$ cat src/rtl/arranque_rampa_param.sv
// arranque_rampa_param: staged motor start ramp with fast/slow dwell, thermometer-coded stage level.
// Define RAMP_DOWN_SOFT_EN for a stepwise ramp down; otherwise dropping the request stops at once.
module arranque_rampa_param #(
    parameter int STEPS      = 3,
    parameter int TICK_DIV   = 100000000,
    parameter int DWELL_FAST = 1,
    parameter int DWELL_SLOW = 3
) (
    input  logic             clk,
    input  logic             reset,
    input  logic             rapido,
    input  logic             lento,
    output logic [STEPS-1:0] level,
    output logic             at_top,
    output logic             busy,
    output logic             mode_fast
);
    localparam int TW = $clog2(TICK_DIV);
    localparam int DW = $clog2(DWELL_SLOW + 1);
    typedef enum logic [1:0] {IDLE, RAMP_UP, RUN, RAMP_DOWN} state_t;
    state_t        state;
    logic [TW-1:0] tick_cnt;
    logic [DW-1:0] dwell;
    logic          req, fast_req, tick, dwell_done;
    assign req        = rapido | lento;
    assign fast_req   = rapido & ~lento;
    assign tick       = tick_cnt == TW'(TICK_DIV - 1);
    assign dwell_done = tick && dwell == (mode_fast ? DW'(DWELL_FAST - 1) : DW'(DWELL_SLOW - 1));
    always_ff @(posedge clk or posedge reset) begin
        if (reset) begin
            state     <= IDLE;
            level     <= '0;
            at_top    <= 1'b0;
            busy      <= 1'b0;
            mode_fast <= 1'b0;
            tick_cnt  <= '0;
            dwell     <= '0;
        end else begin
            case (state)
                IDLE: if (req) begin
                    state     <= RAMP_UP;
                    level     <= STEPS'(1);
                    busy      <= 1'b1;
                    mode_fast <= fast_req;
                    tick_cnt  <= '0;
                    dwell     <= '0;
                end
                RAMP_UP: if (!req) begin
`ifdef RAMP_DOWN_SOFT_EN
                    state    <= RAMP_DOWN;
`else
                    state    <= IDLE;
                    level    <= '0;
                    busy     <= 1'b0;
`endif
                    tick_cnt <= '0;
                    dwell    <= '0;
                end else begin
                    tick_cnt <= tick ? '0 : tick_cnt + 1'b1;
                    if (tick) dwell <= dwell_done ? '0 : dwell + 1'b1;
                    if (dwell_done) begin
                        level <= {level[STEPS-2:0], 1'b1};
                        // Adding the top stage enters RUN on the same edge.
                        if (level[STEPS-2]) begin
                            state  <= RUN;
                            at_top <= 1'b1;
                            busy   <= 1'b0;
                        end
                    end
                end
                RUN: if (!req) begin
                    at_top <= 1'b0;
`ifdef RAMP_DOWN_SOFT_EN
                    state  <= RAMP_DOWN;
                    busy   <= 1'b1;
`else
                    state  <= IDLE;
                    level  <= '0;
`endif
                end
                RAMP_DOWN: if (req) begin
                    state     <= RAMP_UP;
                    mode_fast <= fast_req;
                    tick_cnt  <= '0;
                    dwell     <= '0;
                end else begin
                    tick_cnt <= tick ? '0 : tick_cnt + 1'b1;
                    if (tick) dwell <= dwell_done ? '0 : dwell + 1'b1;
                    if (dwell_done) begin
                        level <= level >> 1;
                        if (!level[1]) begin
                            state <= IDLE;
                            busy  <= 1'b0;
                        end
                    end
                end
                default: state <= IDLE;
            endcase
        end
    end
endmodule

$ cat config.mk
export PLATFORM = ihp-sg13g2
export DESIGN_NAME = arranque_rampa_param
export DESIGN_NICKNAME = d
export VERILOG_FILES = /design/src/rtl/arranque_rampa_param.sv
export SDC_FILE = /design/constraint.sdc
export NUM_CORES = 1
export LEC_CHECK = 0
export ABC_AREA = 1
export BUFFER_PORTS_ARGS = -buffer_cell sg13g2_buf_4
export CORE_ASPECT_RATIO = 0.8
export CORE_MARGIN = 30
export CORE_UTILIZATION = 55
export DETAILED_ROUTE_END_ITERATION = 10
export GPL_ROUTABILITY_DRIVEN = 1
export PLACE_DENSITY = 0.86
export SETUP_SLACK_MARGIN = 0.05
export SLEW_MARGIN = 10
export SYNTH_ARGS = -nofsm -noshare
export SYNTH_HDL_FRONTEND = slang
export SYNTH_SLANG_ARGS = --single-unit
$ cat constraint.sdc
create_clock -name clk -period 2.7 [get_ports clk]
set_input_delay 0.54 -clock clk [delete_from_list [all_inputs] [get_ports clk]]
set_output_delay 0.54 -clock clk [all_outputs]
set_load 0.03 [all_outputs]
==> reports/results.txt <==
Die footprint = 20200 µm²
Core area = 6550 µm²
Setup Fix Bufs, Post-CTS = 0
Period minus WS final = 1.53 ns
Pin count of the biggest net entering global routing = 9
Post-Syn Area = 3680 µm²
Final setup vio count = 0
Static leakage = 174 nW
Grt ovf = 0
Max clock buf depth = 2
# Taps = 0
Power per Cell Area = 335 nW/µm²
WL final = 5.98 mm
Worst vdd ir = 2.32 mV
# hold bufs at CTS = 0
Hold Vio Cnt, Final = 0
Vias in the first global route = 1769
Synthesized instance count = 262
CTS buffer count = 9
Ports = 10
Post-Route Setup TNS = 0 ns
Worst path max stage delay = 0.23 ns
Syn nets = 266
Ant diodes = 0
# DRC = 0
Final instance area = 4010 µm²
CP Max Fanout = 6
Initial antenna violation count = 0
RSZ-0062 raised after global routing = false
Placed standard-cell area = 3860 µm²
# rows = 19
WP data arrival = 1.64 ns
Cells after DPL = 278
H-tree levels = 3
Hold Crit Class = reg2reg
Final GP Congestion = 0.481
Crit path buffers/inverters = 2
All-Layer GR Usage = 4.32%
Worst-Skew Late Latency = 0.23 ns
Chip height = 133 µm
Nature of the critical path endpoint = flop
Worst Skew = 0.00376 ns
Max-fanout violation count = 0
# Max-Cap Violations = 0
Root Buffer = buf_4
Register area share after synthesis = 49.3%
Period utilization = 56.7%
Initial core utilization = 56.2%
Crit path kind = in2reg
Pins Over Slew Limit = 0
Clk sink count = 37
Share of post-route cells with drive strength above 1 = 15.2%
Final HPWL DP = 4.69 mm
Global-route wire length before repair = 10.2 mm
Clock Pin Slew Worst Setup and Hold Paths = 0.04 ns
Ys Warns = 1
Initial DRT Pass Iterations = 4
R2R setup slack = 1.26 ns
CTS resizes = 0
Number of nets with antenna violations after routing = 0
Port Buffers = 9
Commonest non-fill, non-tap cell in the layout = nand2_1
Power Total = 1.34 mW
Starting DRT DRC Count = 101
Slew HR = 89.6%
Non-filler instance count after layout = 290
CTS tree = done
Commonest non-fill, non-tap cells in the layout = nand2_1 (44), inv_1 (39), dfrbpq_1 (37)
Startpoint Class = input pin
CP Cell Sequence = buf_4, nor2_2, nand2_2, nand2_2, buf_1, nor2_2, nand4_1, nor3_2, nand2_1, nand2_1, nor2b_1
Max Fclk = 653 MHz
Status = completed
Synthesized flop and latch total = 37
WP data required = 2.81 ns
Worst-margin pin slew = 0.261 ns
Crit path max-delay family = simple AND/OR/NAND/NOR gates
Die Wd = 151 µm
DR vias/cell = 6.00
Yosys cell types = 22
Mean Syn Cell Area = 14.0 µm²
Wire length per cell after detailed routing = 20.6 µm
Area growth syn-to-layout = 8.93%
Worst path slowest cell = nand4_1
Vias = 1740
Fin nets = 293
## registers in the layout, summed over array words and instances, names as in the netlist
name and cells:
busy 1, tick_cnt 27, at_top 1, dwell 2, level 3, mode_fast 1, state 2
## cell families (layout without fill, tap and decap cells)
| group | after synthesis | in the layout | synth area share, % |
|---|---|---|---|
| AO/OA/AOI/OAI | 33 | 33 | 8.23 |
| buffers and inverters | 40 | 68 | 6.21 |
| flip-flops | 37 | 37 | 49.3 |
| AND/OR/NAND/NOR | 152 | 152 | 36.3 |
## metrics by stage
stage,setup WS [ns],util (%),hold slack [ns]
finish,1.17,61.2,0.303
CTS,1.21,61.2,0.304
floorplan,1.29,-,0.285
detailed placement,0.979,58.9,0.291
global route,1.13,61.2,0.321
global placement,1.01,58.9,0.283
## Yosys cell counts (all sizes together)
cell type	number	area share (%)
o21ai	17	4.2
a22oi	2	0.59
nand2b	3	0.74
a21oi	14	3.5
inv	40	6.2
nor4	3	0.89
nand3b	3	1.0
and3	2	0.69
nand4	4	1.2
and2	2	0.49
nor3	23	6.3
nor2	39	8.5
dfrbpq	37	49
nand2	52	11
nor2b	7	2.0
nand3	14	3.5
## area by class of cell
cell class	count	area (µm²)
clock buffer	9	131
fill	354	2540
multi-input combinational	185	1640
inverter	40	229
timing repair buffer	16	181
clock inverter	3	16.3
sequential	37	1810
## layer usage
metal	global-route usage, %	wire length [µm]	vias up
Metal4	0	93	0
Metal5	0	0	-
Metal2	10.5	3180	771
Metal3	7.17	2710	27
Metal1	-	-	942
## path summary, 6_finish.rpt
kind	from	end	depth (start not counted)
setup / recovery	rapido	tick_cnt[26]	11
hold / removal	at_top	at_top	2
setup reg to reg	state[0]	tick_cnt[26]	10
hold reg to reg	at_top	at_top	2
max in group asynchronous	reset	tick_cnt[24]	4
min in group asynchronous	reset	tick_cnt[4]	2
## worst reg2reg max path, stage by stage, from the launching register on
cell      delay (ns)
dfrbpq_1        0.26
nor2_1          0.09
nand2_2         0.06
nand2_2         0.09
buf_1           0.16
nor2_2          0.09
nand4_1         0.23
nor3_2          0.15
nand2_1         0.07
nand2_1         0.05
nor2b_1         0.09
## power by group
group | internal (mW) | total, mW | switching (mW)
Combinational | 0.0855 | 0.249 | 0.164
Sequential | 0.812 | 0.841 | 0.0296
Clock | 0.125 | 0.252 | 0.126
No activity file was read; power rests on OpenSTA's default activity.
